Note: the PDK is modified. The flow below ran on ASAP7 with modified .lib files, in which the cells' delays, pin capacitances and power were randomly rescaled. The results are therefore not those of the original ASAP7. The other PDK files (.lef, .gds, wire RC) are unchanged.

===== src/rtl/operand_stage.sv =====
// Decode-to-execute operand stage: register file with write-back bypass, immediate
// extension and operand-B select, feeding an ID/EX latch with stall and flush.
module operand_stage #(
    parameter int DATA_W = 32,
    parameter int ADDR_W = 5
) (
    input  logic              clk,
    input  logic              reset,
    input  logic              stall,
    input  logic              flush,
    input  logic              valid_in,
    input  logic [ADDR_W-1:0] rs,
    input  logic [ADDR_W-1:0] rt,
    input  logic [15:0]       imm,
    input  logic              signext,
    input  logic              alusrc,
    input  logic [2:0]        alucontrol_in,
    input  logic              we,
    input  logic [ADDR_W-1:0] wa,
    input  logic [DATA_W-1:0] wd,
    output logic [DATA_W-1:0] x,
    output logic [DATA_W-1:0] y,
    output logic [2:0]        alucontrol,
    output logic [DATA_W-1:0] rt_data,
    output logic              valid_out
);

    localparam int DEPTH = 2 ** ADDR_W;

    logic [DATA_W-1:0] regs [DEPTH];
    logic              wr_en;
    logic [DATA_W-1:0] rs_val;
    logic [DATA_W-1:0] rt_val;
    logic [DATA_W-1:0] imm_ext;
    logic [DATA_W-1:0] op_b;

    assign wr_en = we && (wa != '0);

    // NOTE: every entry is cleared on reset so no X can ever reach the ALU operands.
    always_ff @(posedge clk or posedge reset) begin
        if (reset) begin
            for (int i = 0; i < DEPTH; i++) begin
                regs[i] <= '0;
            end
        end else if (wr_en) begin
            regs[wa] <= wd;
        end
    end

    // Same-cycle write-back is forwarded so the instruction in decode sees it.
    always_comb begin
        rs_val = regs[rs];
        if (rs == '0) begin
            rs_val = '0;
        end else if (wr_en && (wa == rs)) begin
            rs_val = wd;
        end
    end

    always_comb begin
        rt_val = regs[rt];
        if (rt == '0) begin
            rt_val = '0;
        end else if (wr_en && (wa == rt)) begin
            rt_val = wd;
        end
    end

    assign imm_ext = signext ? {{(DATA_W-16){imm[15]}}, imm} : {{(DATA_W-16){1'b0}}, imm};
    assign op_b    = alusrc ? imm_ext : rt_val;

    // NOTE: flush is tested before stall so a bubble can be inserted into a held slot.
    always_ff @(posedge clk or posedge reset) begin
        if (reset) begin
            x          <= '0;
            y          <= '0;
            rt_data    <= '0;
            alucontrol <= '0;
            valid_out  <= 1'b0;
        end else if (flush) begin
            x          <= '0;
            y          <= '0;
            rt_data    <= '0;
            alucontrol <= '0;
            valid_out  <= 1'b0;
        end else if (!stall) begin
            x          <= rs_val;
            y          <= op_b;
            rt_data    <= rt_val;
            alucontrol <= alucontrol_in;
            valid_out  <= valid_in;
        end
    end

endmodule

===== config.mk =====
export PLATFORM = asap7
export DESIGN_NAME = operand_stage
export DESIGN_NICKNAME = d
export VERILOG_FILES = /design/src/rtl/operand_stage.sv
export SDC_FILE = /design/constraint.sdc
export NUM_CORES = 2
export LEC_CHECK = 0
export BC_NLDM_LIB_FILES = /design/modified/asap7sc7p5t_AO_RVT_FF_nldm_211120.lib /design/modified/asap7sc7p5t_INVBUF_RVT_FF_nldm_220122.lib /design/modified/asap7sc7p5t_OA_RVT_FF_nldm_211120.lib /design/modified/asap7sc7p5t_SIMPLE_RVT_FF_nldm_211120.lib /design/modified/asap7sc7p5t_SEQ_RVT_FF_nldm_220123.lib
export BUFFER_PORTS_ARGS = -buffer_cell BUFx2_ASAP7_75t_R
export CAP_MARGIN = 40
export CORE_MARGIN = 1.2
export CORE_UTILIZATION = 35
export CORNER = BC
export DETAILED_ROUTE_END_ITERATION = 12
export SLEW_MARGIN = 10
export SYNTH_ARGS = -nofsm -noshare
export SYNTH_HDL_FRONTEND = slang
export SYNTH_SLANG_ARGS = --single-unit

===== constraint.sdc =====
# times in ps, capacitances in fF
create_clock -name clk -period 2920 [get_ports clk]
set_input_delay 292 -clock clk [delete_from_list [all_inputs] [get_ports clk]]
set_output_delay 292 -clock clk [all_outputs]
set_load 5 [all_outputs]

===== asap7_excerpts/config.mk =====
# Excerpt of asap7/config.mk
# A value set with ?= is a default, which the design's own settings replace.
export DONT_USE_CELLS          = *x1p*_ASAP7* *xp*_ASAP7*
export DONT_USE_CELLS          += SDF* ICG*
export IO_PLACER_H             ?= M4
export IO_PLACER_V             ?= M5
export PLACE_DENSITY ?= 0.60
export MIN_ROUTING_LAYER       ?= M2
export MIN_CLK_ROUTING_LAYER   ?= M4
export MAX_ROUTING_LAYER       ?= M7

===== asap7_excerpts/tech.lef =====
# Excerpt of asap7/lef/asap7_tech_1x_201209.lef
LAYER M2
  TYPE ROUTING ;
  DIRECTION HORIZONTAL ;
  WIDTH 0.018 ;
  PITCH 0.045 0.036 ;
END M2
LAYER M3
  TYPE ROUTING ;
  DIRECTION VERTICAL ;
  PITCH 0.036 ;
  WIDTH 0.018 ;
END M3
LAYER M4
  TYPE ROUTING ;
  DIRECTION HORIZONTAL ;
  PITCH 0.048 ;
  WIDTH 0.024 ;
END M4
LAYER M5
  TYPE ROUTING ;
  DIRECTION VERTICAL ;
  PITCH 0.048 ;
  WIDTH 0.024 ;
END M5
LAYER M6
  TYPE ROUTING ;
  DIRECTION HORIZONTAL ;
  PITCH 0.064 ;
  WIDTH 0.032 ;
END M6
LAYER M7
  TYPE ROUTING ;
  DIRECTION VERTICAL ;
  PITCH 0.064 ;
  WIDTH 0.032 ;
  TYPE ROUTING ;
  DIRECTION VERTICAL ;
END M7
# Excerpt of asap7/lef/asap7sc7p5t_28_R_1x_220121a.lef
SITE asap7sc7p5t
  CLASS CORE ;
  SIZE 0.054 BY 0.270 ;
END asap7sc7p5t

===== asap7_excerpts/setRC.tcl =====
# Excerpt of asap7/setRC.tcl
# kohm/um and fF/um, for estimates until the routed wires are extracted.
set_layer_rc -layer M2 -resistance 4.62311E-02 -capacitance 1.84542E-01
set_layer_rc -layer M3 -resistance 3.63251E-02 -capacitance 1.53955E-01
set_layer_rc -layer M4 -resistance 2.03083E-02 -capacitance 1.89434E-01
set_layer_rc -layer M5 -resistance 1.93005E-02 -capacitance 1.71593E-01
set_layer_rc -layer M6 -resistance 1.18619E-02 -capacitance 1.76146E-01
set_layer_rc -layer M7 -resistance 1.25311E-02 -capacitance 1.47030E-01
set_wire_rc -signal -resistance 3.23151E-02 -capacitance 1.73323E-01
set_wire_rc -clock -resistance 5.13971E-02 -capacitance 1.44549E-01

===== asap7_excerpts/modified/cells.lib =====
/* modified .lib (not the original values) */
/* Excerpt of the modified library that the flow read. Cells: for some kinds of gate, the type with
   the most total area after synthesis. Some cells of the worst setup path after layout are
   included. Some of that path's arcs have their delay table, with only the index points near the
   path's slews and loads. Of an arc's conditions, only those that set its delay on the path are
   kept. The other tables are samples, cut to their first index points. Units and nominal
   conditions, the same in each file, are given once. Other cells, attributes and tables are
   omitted. */
/* /design/modified/asap7sc7p5t_AO_RVT_FF_nldm_211120.lib (modified) */
library (asap7sc7p5t_AO_RVT_FF_nldm_211120) {
  delay_model : table_lookup;
  capacitive_load_unit (1,ff);
  leakage_power_unit : "1pW";
  time_unit : "1ps";
  voltage_unit : "1V";
  input_threshold_pct_fall : 50;
  input_threshold_pct_rise : 50;
  nom_voltage : 0.77;
  output_threshold_pct_fall : 50;
  output_threshold_pct_rise : 50;
  slew_lower_threshold_pct_fall : 10;
  slew_lower_threshold_pct_rise : 10;
  slew_upper_threshold_pct_fall : 90;
  slew_upper_threshold_pct_rise : 90;
  lu_table_template (delay_template_7x7_x1) {
    variable_1 : input_net_transition;
    variable_2 : total_output_net_capacitance;
  }
  cell (AO21x1_ASAP7_75t_R) {
    area : 0.08748;
    leakage_power () {
      value : 116.461;
    }
    pin (Y) {
      direction : output;
      function : "(A1 * A2) + (B)";
    }
    pin (A1) {
      direction : input;
      capacitance : 0.471206;
      rise_capacitance : 0.471206;
      fall_capacitance : 0.464814;
    }
    pin (A2) {
      direction : input;
      capacitance : 0.481971;
      rise_capacitance : 0.481971;
      fall_capacitance : 0.481841;
    }
    pin (B) {
      direction : input;
      capacitance : 0.482192;
      rise_capacitance : 0.476382;
      fall_capacitance : 0.482192;
    }
  }
  cell (AO221x1_ASAP7_75t_R) {
    area : 0.1458;
    pin (Y) {
      direction : output;
      function : "(A1 * A2) + (B1 * B2) + (C)";
      timing () {
        related_pin : "C";
        timing_sense : positive_unate;
        timing_type : combinational;
        when : "(A1 * !A2 * B1 * !B2)";
        cell_fall (delay_template_7x7_x1) {
          index_1 ("5, 10, 20");
          index_2 ("0.72, 1.44");
          values ( \
            "15.7339, 17.6581", \
            "16.5773, 18.5086", \
            "18.2746, 20.2004" \
          );
        }
      }
    }
    pin (A1) {
      direction : input;
      capacitance : 0.398542;
      rise_capacitance : 0.392829;
      fall_capacitance : 0.398542;
    }
    pin (A2) {
      direction : input;
      capacitance : 0.372561;
      rise_capacitance : 0.3704;
      fall_capacitance : 0.372561;
    }
    pin (B1) {
      direction : input;
      capacitance : 0.433531;
      rise_capacitance : 0.43352;
      fall_capacitance : 0.433531;
    }
    pin (B2) {
      direction : input;
      capacitance : 0.408565;
      rise_capacitance : 0.408565;
      fall_capacitance : 0.404708;
    }
    pin (C) {
      direction : input;
      capacitance : 0.406153;
      rise_capacitance : 0.400283;
      fall_capacitance : 0.406153;
    }
  }
}
/* /design/modified/asap7sc7p5t_INVBUF_RVT_FF_nldm_220122.lib (modified) */
library (asap7sc7p5t_INVBUF_RVT_FF_nldm_211120) {
  lu_table_template (delay_template_7x7_x1) {
    variable_1 : input_net_transition;
    variable_2 : total_output_net_capacitance;
  }
  cell (BUFx16f_ASAP7_75t_R) {
    area : 0.32076;
    pin (Y) {
      direction : output;
      function : "A";
      timing () {
        related_pin : "A";
        timing_sense : positive_unate;
        timing_type : combinational;
        cell_fall (delay_template_7x7_x1) {
          index_1 ("40, 80");
          index_2 ("23.04, 46.08, 92.16, 184.32");
          values ( \
            "34.9205, 40.559, 50.7978, 70.4342", \
            "44.0625, 49.8848, 60.2843, 79.9795" \
          );
        }
      }
    }
    pin (A) {
      direction : input;
      capacitance : 2.3897;
      rise_capacitance : 2.38936;
      fall_capacitance : 2.3897;
    }
  }
  cell (BUFx2_ASAP7_75t_R) {
    area : 0.0729;
    leakage_power () {
      value : 200.921;
    }
    pin (Y) {
      direction : output;
      function : "A";
    }
    pin (A) {
      direction : input;
      capacitance : 0.530879;
      rise_capacitance : 0.530879;
      fall_capacitance : 0.53057;
    }
  }
  cell (INVx1_ASAP7_75t_R) {
    area : 0.04374;
    leakage_power () {
      value : 45.0104;
    }
    pin (Y) {
      direction : output;
      function : "!A";
      timing () {
        related_pin : "A";
        timing_sense : negative_unate;
        timing_type : combinational;
        cell_rise (delay_template_7x7_x1) {
          index_1 ("5, 10");
          index_2 ("0.72, 1.44");
          values ( \
            "6.38359, 8.81087", \
            "8.20021, 10.8778" \
          );
        }
      }
    }
    pin (A) {
      direction : input;
      capacitance : 0.540136;
      rise_capacitance : 0.540106;
      fall_capacitance : 0.540136;
    }
  }
}
/* /design/modified/asap7sc7p5t_OA_RVT_FF_nldm_211120.lib (modified) */
library (asap7sc7p5t_OA_RVT_FF_nldm_211120) {
  lu_table_template (delay_template_7x7_x1) {
    variable_1 : input_net_transition;
    variable_2 : total_output_net_capacitance;
  }
  power_lut_template (power_template_7x7_x1) {
    variable_1 : input_transition_time;
    variable_2 : total_output_net_capacitance;
  }
  cell (OA211x2_ASAP7_75t_R) {
    area : 0.11664;
    pin (Y) {
      direction : output;
      function : "(A1 * B * C) + (A2 * B * C)";
      timing () {
        related_pin : "A2";
        timing_sense : positive_unate;
        timing_type : combinational;
        cell_fall (delay_template_7x7_x1) {
          index_1 ("40, 80");
          index_2 ("1.44, 2.88, 5.76");
          values ( \
            "26.1264, 28.3649, 32.0303", \
            "32.944, 35.3197, 39.1679" \
          );
        }
      }
    }
    pin (A1) {
      direction : input;
      capacitance : 0.422109;
      rise_capacitance : 0.418578;
      fall_capacitance : 0.422109;
    }
    pin (A2) {
      direction : input;
      capacitance : 0.444927;
      rise_capacitance : 0.444652;
      fall_capacitance : 0.444927;
    }
    pin (B) {
      direction : input;
      capacitance : 0.340873;
      rise_capacitance : 0.340873;
      fall_capacitance : 0.335627;
    }
    pin (C) {
      direction : input;
      capacitance : 0.348864;
      rise_capacitance : 0.348864;
      fall_capacitance : 0.342531;
    }
  }
  cell (OA21x2_ASAP7_75t_R) {
    area : 0.10206;
    leakage_power () {
      value : 293.615;
    }
    pin (Y) {
      direction : output;
      function : "(A1 * B) + (A2 * B)";
      internal_power () {
        related_pin : "B";
        when : "(!A1 * A2)";
        rise_power (power_template_7x7_x1) {
          index_1 ("5, 10");
          index_2 ("1.44, 2.88, 5.76");
          values ( \
            "0.174669, 0.182752, 0.19176", \
            "0.169923, 0.17747, 0.186956" \
          );
        }
      }
    }
    pin (A1) {
      direction : input;
      capacitance : 0.482318;
      rise_capacitance : 0.475894;
      fall_capacitance : 0.482318;
    }
    pin (A2) {
      direction : input;
      capacitance : 0.505822;
      rise_capacitance : 0.505822;
      fall_capacitance : 0.505768;
    }
    pin (B) {
      direction : input;
      capacitance : 0.49633;
      rise_capacitance : 0.49633;
      fall_capacitance : 0.490817;
    }
  }
}
/* /design/modified/asap7sc7p5t_SIMPLE_RVT_FF_nldm_211120.lib (modified) */
library (asap7sc7p5t_SIMPLE_RVT_FF_nldm_250407) {
  lu_table_template (delay_template_7x7) {
    variable_1 : input_net_transition;
    variable_2 : total_output_net_capacitance;
  }
  power_lut_template (power_template_7x7) {
    variable_1 : input_transition_time;
    variable_2 : total_output_net_capacitance;
  }
  cell (AND2x2_ASAP7_75t_R) {
    area : 0.08748;
    cell_leakage_power : 167.243;
    leakage_power () {
      value : 167.243;
    }
    pin (Y) {
      direction : output;
      function : "(A * B)";
    }
    pin (A) {
      direction : input;
      capacitance : 0.582493;
      rise_capacitance : 0.582493;
      fall_capacitance : 0.570863;
    }
    pin (B) {
      direction : input;
      capacitance : 0.594321;
      rise_capacitance : 0.593423;
      fall_capacitance : 0.594321;
    }
  }
  cell (AND3x1_ASAP7_75t_R) {
    area : 0.08748;
    pin (Y) {
      direction : output;
      function : "(A * B * C)";
      timing () {
        related_pin : "C";
        timing_sense : positive_unate;
        timing_type : combinational;
        cell_fall (delay_template_7x7) {
          index_1 ("5, 10, 20");
          index_2 ("0.72, 1.44, 2.88");
          values ( \
            "12.3352, 14.4451, 18.2582", \
            "14.1509, 16.258, 20.079", \
            "17.2526, 19.3945, 23.2496" \
          );
        }
      }
    }
    pin (A) {
      direction : input;
      capacitance : 0.672922;
      rise_capacitance : 0.671995;
      fall_capacitance : 0.672922;
    }
    pin (B) {
      direction : input;
      capacitance : 0.63082;
      rise_capacitance : 0.63082;
      fall_capacitance : 0.619314;
    }
    pin (C) {
      direction : input;
      capacitance : 0.66478;
      rise_capacitance : 0.66478;
      fall_capacitance : 0.652482;
    }
  }
  cell (NAND2x1_ASAP7_75t_R) {
    area : 0.08748;
    cell_leakage_power : 141.664;
    leakage_power () {
      value : 141.664;
    }
    pin (Y) {
      direction : output;
      function : "(!A) + (!B)";
      timing () {
        related_pin : "A";
        timing_sense : negative_unate;
        timing_type : combinational;
        cell_rise (delay_template_7x7) {
          index_1 ("5, 10, 20");
          index_2 ("0.72, 1.44");
          values ( \
            "7.28964, 9.17177", \
            "8.83034, 10.7237", \
            "11.5566, 13.8094" \
          );
        }
      }
      internal_power () {
        related_pin : "B";
        rise_power (power_template_7x7) {
          index_1 ("5, 10, 20");
          index_2 ("0.72, 1.44, 2.88");
          values ( \
            "0.279711, 0.305815, 0.329699", \
            "0.255113, 0.277761, 0.304103", \
            "0.246417, 0.259966, 0.278142" \
          );
        }
      }
    }
    pin (A) {
      direction : input;
      capacitance : 1.06819;
      rise_capacitance : 1.06819;
      fall_capacitance : 1.03486;
    }
    pin (B) {
      direction : input;
      capacitance : 1.06974;
      rise_capacitance : 1.06815;
      fall_capacitance : 1.06974;
    }
  }
  cell (NOR2x1_ASAP7_75t_R) {
    area : 0.08748;
    cell_leakage_power : 108.719;
    leakage_power () {
      value : 108.719;
    }
    pin (Y) {
      direction : output;
      function : "(!A * !B)";
      timing () {
        related_pin : "A";
        timing_sense : negative_unate;
        timing_type : combinational;
        cell_rise (delay_template_7x7) {
          index_1 ("5, 10, 20");
          index_2 ("0.72, 1.44, 2.88");
          values ( \
            "7.00172, 8.95111, 12.7639", \
            "8.25938, 10.271, 14.1028", \
            "9.87965, 12.278, 16.5358" \
          );
        }
      }
    }
    pin (A) {
      direction : input;
      capacitance : 1.06765;
      rise_capacitance : 1.0317;
      fall_capacitance : 1.06765;
    }
    pin (B) {
      direction : input;
      capacitance : 1.08211;
      rise_capacitance : 1.08211;
      fall_capacitance : 1.08019;
    }
  }
  cell (OR3x1_ASAP7_75t_R) {
    area : 0.08748;
    cell_leakage_power : 111.394;
    leakage_power () {
      value : 111.394;
    }
    pin (Y) {
      direction : output;
      function : "(A) + (B) + (C)";
      timing () {
        related_pin : "C";
        timing_sense : positive_unate;
        timing_type : combinational;
        cell_fall (delay_template_7x7) {
          index_1 ("5, 10, 20");
          index_2 ("0.72, 1.44");
          values ( \
            "23.3028, 26.3319", \
            "24.3463, 27.3743", \
            "26.3555, 29.3696" \
          );
        }
      }
    }
    pin (A) {
      direction : input;
      capacitance : 0.464123;
      rise_capacitance : 0.464123;
      fall_capacitance : 0.463252;
    }
    pin (B) {
      direction : input;
      capacitance : 0.435363;
      rise_capacitance : 0.427037;
      fall_capacitance : 0.435363;
    }
    pin (C) {
      direction : input;
      capacitance : 0.45885;
      rise_capacitance : 0.449546;
      fall_capacitance : 0.45885;
    }
  }
  cell (TIEHIx1_ASAP7_75t_R) {
    area : 0.04374;
    cell_leakage_power : 1.36646;
    leakage_power () {
      value : 1.36646;
    }
    pin (H) {
      direction : output;
      function : "1";
    }
  }
  cell (XNOR2x2_ASAP7_75t_R) {
    area : 0.16038;
    cell_leakage_power : 253.159;
    leakage_power () {
      value : 253.159;
    }
    pin (Y) {
      direction : output;
      function : "(A * B) + (!A * !B)";
      timing () {
        related_pin : "A";
        timing_sense : non_unate;
        timing_type : combinational;
        cell_rise (delay_template_7x7) {
          index_1 ("5, 10");
          index_2 ("1.44, 2.88, 5.76");
          values ( \
            "15.5515, 17.252, 20.3051", \
            "16.418, 18.1226, 21.1727" \
          );
        }
      }
    }
    pin (A) {
      direction : input;
      capacitance : 0.974016;
      rise_capacitance : 0.968247;
      fall_capacitance : 0.974016;
    }
    pin (B) {
      direction : input;
      capacitance : 0.912906;
      rise_capacitance : 0.912906;
      fall_capacitance : 0.826395;
    }
  }
}
/* /design/modified/asap7sc7p5t_SEQ_RVT_FF_nldm_220123.lib (modified) */
library (asap7sc7p5t_SEQ_RVT_FF_nldm_220123) {
  lu_table_template (delay_template_7x7) {
    variable_1 : input_net_transition;
    variable_2 : total_output_net_capacitance;
  }
  power_lut_template (passive_power_template_7x1) {
    variable_1 : input_transition_time;
  }
  cell (DFFASRHQNx1_ASAP7_75t_R) {
    area : 0.37908;
    leakage_power () {
      value : 413.756;
    }
    pin (QN) {
      direction : output;
      function : "IQN";
      timing () {
        related_pin : "CLK";
        timing_sense : non_unate;
        timing_type : rising_edge;
        cell_rise (delay_template_7x7) {
          index_1 ("5, 10, 20");
          index_2 ("0.72, 1.44");
          values ( \
            "26.2302, 28.7378", \
            "27.3059, 29.8207", \
            "29.2284, 31.7435" \
          );
        }
      }
    }
    pin (CLK) {
      direction : input;
      capacitance : 0.488057;
      rise_capacitance : 0.488057;
      fall_capacitance : 0.487869;
      internal_power () {
        when : "(!D * !RESETN * !SETN * !QN)";
        rise_power (passive_power_template_7x1) {
          index_1 ("5, 10");
          values ( \
            "0.41478, 0.408778" \
          );
        }
      }
    }
    pin (D) {
      direction : input;
      capacitance : 0.604726;
      rise_capacitance : 0.604726;
      fall_capacitance : 0.601896;
    }
    pin (RESETN) {
      direction : input;
      capacitance : 0.778822;
      rise_capacitance : 0.778822;
      fall_capacitance : 0.776294;
    }
    pin (SETN) {
      direction : input;
      capacitance : 1.12953;
      rise_capacitance : 1.12725;
      fall_capacitance : 1.12953;
    }
    ff (IQN,IQNN) {
      clear : "!SETN";
      clocked_on : "CLK";
      next_state : "!D";
      preset : "!RESETN";
    }
  }
}

# results with the modified .lib
-- Word level (Yosys, flattened, before mapping)
Cells that the tools add are included.
- flip-flop bits (word level): 1124
- bits of input ports: 74
- magnitude comparators: 4
- equality and inequality tests: 3
- muxes and demuxes: 25
- bitwise operators: 3
- reductions and logical operators: 7
- operator list (operator ; count):
    1024-bit bitwise mux ; 1
    32-bit 2-to-1 mux ; 17
    32-bit binary-select mux with 5-bit select ; 2
    32-bit demux with 5-bit select ; 1
    6-bit >= comparator, second input constant ; 3
    5-bit inverter with 6-bit output ; 3
    5-bit == test ; 2
    5-bit logical NOT ; 2
    6-bit by 1-bit < comparator with 1-bit output, second input constant ; 1
    3-bit 2-to-1 mux ; 2
    5-bit nonzero test ; 1
    1-bit logical AND ; 4
    1-bit 2-to-1 mux ; 2
    2-bit by 1-bit inequality test with 1-bit output, second input constant ; 1

-- Depth between registers and ports, before layout
- word-level depth: 9
- mapped depth: 13
- gate-level depth less buffers: 7

-- Least setup slack after synthesis
Ideal clock, no wire load.
- path type: input -> register
- from: in rt[0]
- to: reg rt_data[3]
- setup time: 10.4 ps
- arrival: 496.0 ps
- setup slack: 2413.6 ps
- stages: 12
- path buffers: 5
- path through: BUFx6f > BUFx4f > BUFx2 > BUFx3 > AND2x2 > AO21x1 > AO32x1 > OAI21x1 > AND4x1 > AO21x1 > AO32x1 > BUFx2
- word-level cells in the longest chain between the ends: 8
- RTL lines (item ; line ; source):
    from (decl) ; 13 ; input logic [ADDR_W-1:0] rt,
    5-bit inverter with 6-bit output (implied by the code) ; 61 ; rt_val = regs[rt];
    32-bit binary-select mux with 5-bit select ; 61 ;
    32-bit 2-to-1 mux (implied by the code) (2 in series) ; 61 ;
    32-bit 2-to-1 mux ; 64 ; end else if (wr_en && (wa == rt)) begin
    32-bit 2-to-1 mux * ; 62 ; if (rt == '0) begin
    32-bit 2-to-1 mux * ; 86 ; end else if (!stall) begin
    32-bit 2-to-1 mux * ; 80 ; end else if (flush) begin
    to (signal assigned) ; 89 ; rt_data <= rt_val;
    to (decl) ; 24 ; output logic [DATA_W-1:0] rt_data,
Mark *: on every way between the ends. The rest lies on a longest branch, timed or not. The select of a mux whose other input is x is not followed.
A chain may end at the register's enable or synchronous reset.

-- Worst setup path in the final report
- from: in rs[0]
- to: reg x[3]
- word-level cells in the longest chain between the ends: 8
- RTL lines (item ; line ; source):
    from (decl) ; 12 ; input logic [ADDR_W-1:0] rs,
    5-bit inverter with 6-bit output (implied by the code) ; 52 ; rs_val = regs[rs];
    32-bit binary-select mux with 5-bit select ; 52 ;
    32-bit 2-to-1 mux (implied by the code) (2 in series) ; 52 ;
    32-bit 2-to-1 mux ; 55 ; end else if (wr_en && (wa == rs)) begin
    32-bit 2-to-1 mux * ; 53 ; if (rs == '0) begin
    32-bit 2-to-1 mux * ; 86 ;
    32-bit 2-to-1 mux * ; 80 ;
    to (signal assigned) ; 87 ; x <= rs_val;
    to (decl) ; 21 ; output logic [DATA_W-1:0] x,
Marks and branches as above.

-- The excerpt's cells in the synthesized netlist
- instances and area (library cell ; count ; total area (um^2)):
    DFFASRHQNx1 ; 1092 ; 413.955
    NAND2x1 ; 1465 ; 128.158
    OA21x2 ; 1015 ; 103.591
    OA211x2 ; 808 ; 94.245
    BUFx2 ; 762 ; 55.550
    AO21x1 ; 604 ; 52.838
    OR3x1 ; 396 ; 34.642
    INVx1 ; 641 ; 28.037
    AND2x2 ; 170 ; 14.872
    AND3x1 ; 169 ; 14.784
    AO221x1 ; 86 ; 12.539
    NOR2x1 ; 95 ; 8.311
    XNOR2x2 ; 7 ; 1.123
    TIEHIx1 ; 1 ; 0.044
    other types (25) ; 353 ; 44.309
    all cells ; 7664 ; 1006.997

-- Cell delays on the worst setup path of the routed design
With extracted wires. A load is pins plus wire; the timer also models wire resistance, so a delay can differ from the table's value at that load.
- path type: input -> register
- arrival at the input port: 292.0 ps
- arcs (library cell ; arc ; transitions ; wire delay to the input (ps) ; input slew (ps) ; fanout ; load capacitance (fF) ; arc delay (ps) ; arrival at the output (ps)):
    BUFx8 ; A->Y ; fall->fall ; 0.1 ; 0.2 ; 33 ; 32.23 ; 25.5 ; 317.6
    BUFx16f ; A->Y ; fall->fall ; 10.1 ; 49.3 ; 71 ; 70.61 ; 35.7 ; 363.5
    BUFx6f ; A->Y ; fall->fall ; 21.3 ; 82.2 ; 88 ; 86.07 ; 60.9 ; 445.6
    BUFx6f ; A->Y ; fall->fall ; 20.6 ; 126.6 ; 47 ; 44.59 ; 58.8 ; 525.0
    BUFx16f ; A->Y ; fall->fall ; 11.0 ; 68.2 ; 70 ; 64.52 ; 39.6 ; 575.6
    BUFx6f ; A->Y ; fall->fall ; 35.8 ; 116.9 ; 104 ; 95.56 ; 59.3 ; 670.6
    BUFx3 ; A->Y ; fall->fall ; 40.3 ; 171.9 ; 32 ; 28.78 ; 73.6 ; 784.5
    BUFx16f ; A->Y ; fall->fall ; 0.5 ; 71.9 ; 34 ; 30.87 ; 40.0 ; 825.1
    OA211x2 ; A2->Y ; fall->fall ; 13.1 ; 48.0 ; 1 ; 0.64 ; 26.2 ; 864.4
    OR3x1 ; C->Y ; fall->fall ; 0.1 ; 7.8 ; 1 ; 0.82 ; 24.3 ; 888.8
    AND3x1 ; C->Y ; fall->fall ; 0.1 ; 15.6 ; 1 ; 1.04 ; 16.8 ; 905.6
    OR3x1 ; C->Y ; fall->fall ; 0.2 ; 11.4 ; 1 ; 0.77 ; 24.8 ; 930.6
    AND3x1 ; B->Y ; fall->fall ; 0.1 ; 12.9 ; 1 ; 0.61 ; 14.0 ; 944.7
    AO221x1 ; C->Y ; fall->fall ; 0.1 ; 8.7 ; 1 ; 0.69 ; 16.3 ; 961.0
- arrival: 961.0 ps
- data required time: 3007.5 ps
- setup slack: 2046.5 ps

# results with the modified .lib
==> out/results.tsv <==
stage	metric	value	unit
layout	Final Net Count	8372	
clock_tree	post-CTS setup buffer count	0	
global_route	number of global-route vias before repair	66900	
timing	Final period util	29.9	%
critical_path	origin of the critical flop-to-flop path	regs[334]	
placement	Final Wtd Congestion	0.587	
logic_synthesis	post-synthesis cell type count	39	
route	Iter 0 DRT Violations	2618	
worst_hold_path	hold path endpoint	rt_data[15]	
floorplanning	die height	56.0	um
route	wl on M2	11.6	mm
route	DR WL M4	5.17	mm
timing	worst setup margin	2047	ps
critical_path	CP Launch Type	input pin	
placement	Place WS	2012	ps
critical_path	WP data required	3008	ps
layout	Synth-to-Final Area Change	7.31	%
critical_path	Reg-to-Reg End	y[14]	
layout	design area	1080	um2
clock_tree	Reg clk slew, reported paths	15	ps
timing	FMAX	1140	MHz
power	cell area power density	1820	nW/um2
placement	DP Area	1040	um2
logic_synthesis	cell count after synthesis	7664	
clock_tree	CTS Sinks	1092	
critical_path	R2R Setup Slk	2721	ps
placement	Placed Cells	8810	
clock_tree	CTS H-tree lvls	3	
timing	Slew @ Worst Pin	347	ps
critical_path	CP Capture Type	flop	
run_status	status	finished, violations left	
clock_tree	Max Buffers Root-to-Sink	3	
worst_hold_path	worst hold path type	reg -> reg	
logic_synthesis	Syn. warnings	1	
route	routed wl M3	16.7	mm
placement	IO Port Bufs	173	
timing	Worst Hold Slack	27.4	ps
power	Pleak	1200	nW
clock_tree	CTS tree	built	
global_route	largest net degree at the start of global routing	130	
power	Comb pwr share	27.5	%
critical_path	Setup CP Type	in -> reg	
run	Max Cap Violations	0	
critical_path	critical path arrival	961	ps
clock_tree	insertion delay to the later sink of the worst-skew pair	100	ps
logic_synthesis	syn avg cell area	0.131	um2
run_status	failing checks	slew limit	
floorplanning	Die W	56.0	um
clock_tree	Root Buffer	BUFx16f	
floorplanning	num ports	174	
timing	final count of negative-setup-slack endpoints	0	
route	vias per cell	9.08	
timing	RSZ-0062 raised after global routing	false	
clock_tree	PostCTS Resize Cnt	0	
timing	final-report hold violation count	0	
route	DRC	0	
logic_synthesis	#FFs+latches synth	1092	
layout	commonest non-fill, non-tap cell in the layout	NAND2x1	
worst_hold_path	hold path cells	1	
route	Routed Antenna Nets	0	
route	WL final	34.2	mm
logic_synthesis	Synth Cell Area	1010	um2
worst_hold_path	min-delay src	rt_data[15]	
layout	share of cells above drive strength 1	30.6	%
timing	clock skew	9.94	ps
floorplanning	core footprint	2860	um2
global_route	GRT Overall Usage	12.5	%
power	maximum vdd ir drop	0.823	mV
route	via count	81200	
route	drt pass-1 iters	5	
clock_tree	CTS Buf Count	68	
critical_path	R2R cell count	7	
timing	Slew headroom	-8.59	%
layout	commonest non-fill, non-tap cells in the layout	NAND2x1, DFFASRHQNx1, TIEHIx1	
floorplanning	die footprint	3140	um2
critical_path	crit path from	rs[0]	
layout	number of diodes	0	
placement	Detail Placement HPWL	19.7	mm
critical_path	crit path max fanout	104	
logic_synthesis	sequential area share after synthesis	41.1	%
power	Pint	1.42	mW
power	switch share	27.6	%
timing	Final Slew Violations	26	
power	Clock power frac	26.6	%
global_route	first-pass GRT wire length	47.0	mm
timing	Final TNS setup	0	ps
power	switching power	0.543	mW
timing	post-layout min period	873	ps
floorplanning	row count	198	
clock_tree	CTS hold repair buffers	0	
global_route	gr ovfl total	0	
layout	Layout Cells excl Fill	8943	
route	DR WL/cell	3.82	um
power	Reg power frac	46.0	%
floorplanning	Initial Util	35.2	%
-- power by group through the flow --
stage / Clock [mW] / Combinational [mW] / Sequential [mW]
CTS: 0.523 / 0.532 / 0.905
floorplan: 0 / 0.469 / 1.01
finish: 0.523 / 0.541 / 0.905
global placement: 0 / 0.523 / 0.919
global route: 0.541 / 0.561 / 0.910
detailed placement: 0 / 0.529 / 0.920
-- state kept, by name (all words and copies together), names as in the netlist --
| name | count |
|---|---|
| y | 32 |
| alucontrol | 3 |
| rt_data | 32 |
| valid_out | 1 |
| regs | 992 |
| x | 32 |
-- layer usage --
metal  share of wire, %  up-vias  track usage [%]
M7                0.035        -           0.0384
M6                 0.12        4           0.0989
M5                  2.2       12             1.81
M4                   15      485             4.46
M3                   49     7323             25.7
M2                   34    47000             28.9
M1                    -    26400                -
-- per-stage QoR --
stage                     utilization, %  power [mW]
final                               37.7        1.97
after detailed placement            36.3        1.45
after floorplan                        -        1.48
after CTS                           37.6        1.96
after global routing                37.7        2.01
after global placement              36.1        1.44
-- logic make-up (layout without fill, tap and decap cells) --
family	Yosys count	count (layout)	share of synthesized area, %
AND/OR/NAND/NOR	2346	2346	20.4
XOR/XNOR	10	10	0.159
AO/OA/AOI/OAI	2726	2726	29.1
buffers and inverters	1489	1081	9.18
flip-flops	1092	1092	41.1
other	1	1092	0.00434
-- worst max path at each step --
| stage | endpoint | slack (ps) | depth (start not counted) |
|---|---|---|---|
| after floorplan | alucontrol[0] | 21 | 1 |
| after global placement | x[3] | 2021 | 11 |
| after detailed placement | x[3] | 2012 | 12 |
| after CTS | x[3] | 2122 | 12 |
| after global routing | x[3] | 2049 | 14 |
| final | x[3] | 2047 | 14 |
-- synthesized netlist by cell type --
cell	count	share of area, %
OR5x1	6	0.069
BUFx2	762	5.5
OR3x1	396	3.4
AND3x1	169	1.5
OA22x2	4	0.058
DFFASRHQNx1	1092	41
AND4x1	10	0.10
OA211x2	808	9.4
AO21x1	604	5.2
INVx2	1	0.0058
AOI22x1	27	0.39
OA222x2	1	0.017
XNOR2x2	7	0.11
BUFx3	56	0.49
OAI21x1	25	0.29
AO22x1	12	0.16
XOR2x2	3	0.048
INVx1	641	2.8
OA21x2	1015	10
BUFx6f	12	0.17
BUFx12f	1	0.026
OAI22x1	8	0.12
AO222x2	16	0.28
BUFx4f	16	0.19
AO221x1	86	1.2
OR4x1	11	0.11
AOI211x1	3	0.052
OA33x2	19	0.28
OR2x2	24	0.21
AO211x2	7	0.16
AO31x2	2	0.046
NAND2x1	1465	13
OA31x2	5	0.11
AOI21x1	24	0.28
NOR2x1	95	0.83
AND2x2	170	1.5
AO32x1	53	0.61
TIEHIx1	1	0.0043
AOI221x1	7	0.14
-- critical path: stages --
cell     delay [ps]
BUFx8            26
BUFx16f          36
BUFx6f           61
BUFx6f           59
BUFx16f          40
BUFx6f           59
BUFx3            74
BUFx16f          40
OA211x2          26
OR3x1            24
AND3x1           17
OR3x1            25
AND3x1           14
AO221x1          16
-- final cells by class --
class                           instances  area (um2)
Fill cell                           13500        1780
Multi-Input combinational cell       5082         502
Sequential cell                      1092         414
Tie cell                             1092        47.8
Timing Repair Buffer                  320        35.5
Clock buffer                          100        34.3
Inverter                              642        28.3
Tap cell                              596        17.4
Clock inverter                         19        1.82
(Power assumes the default switching activity.)
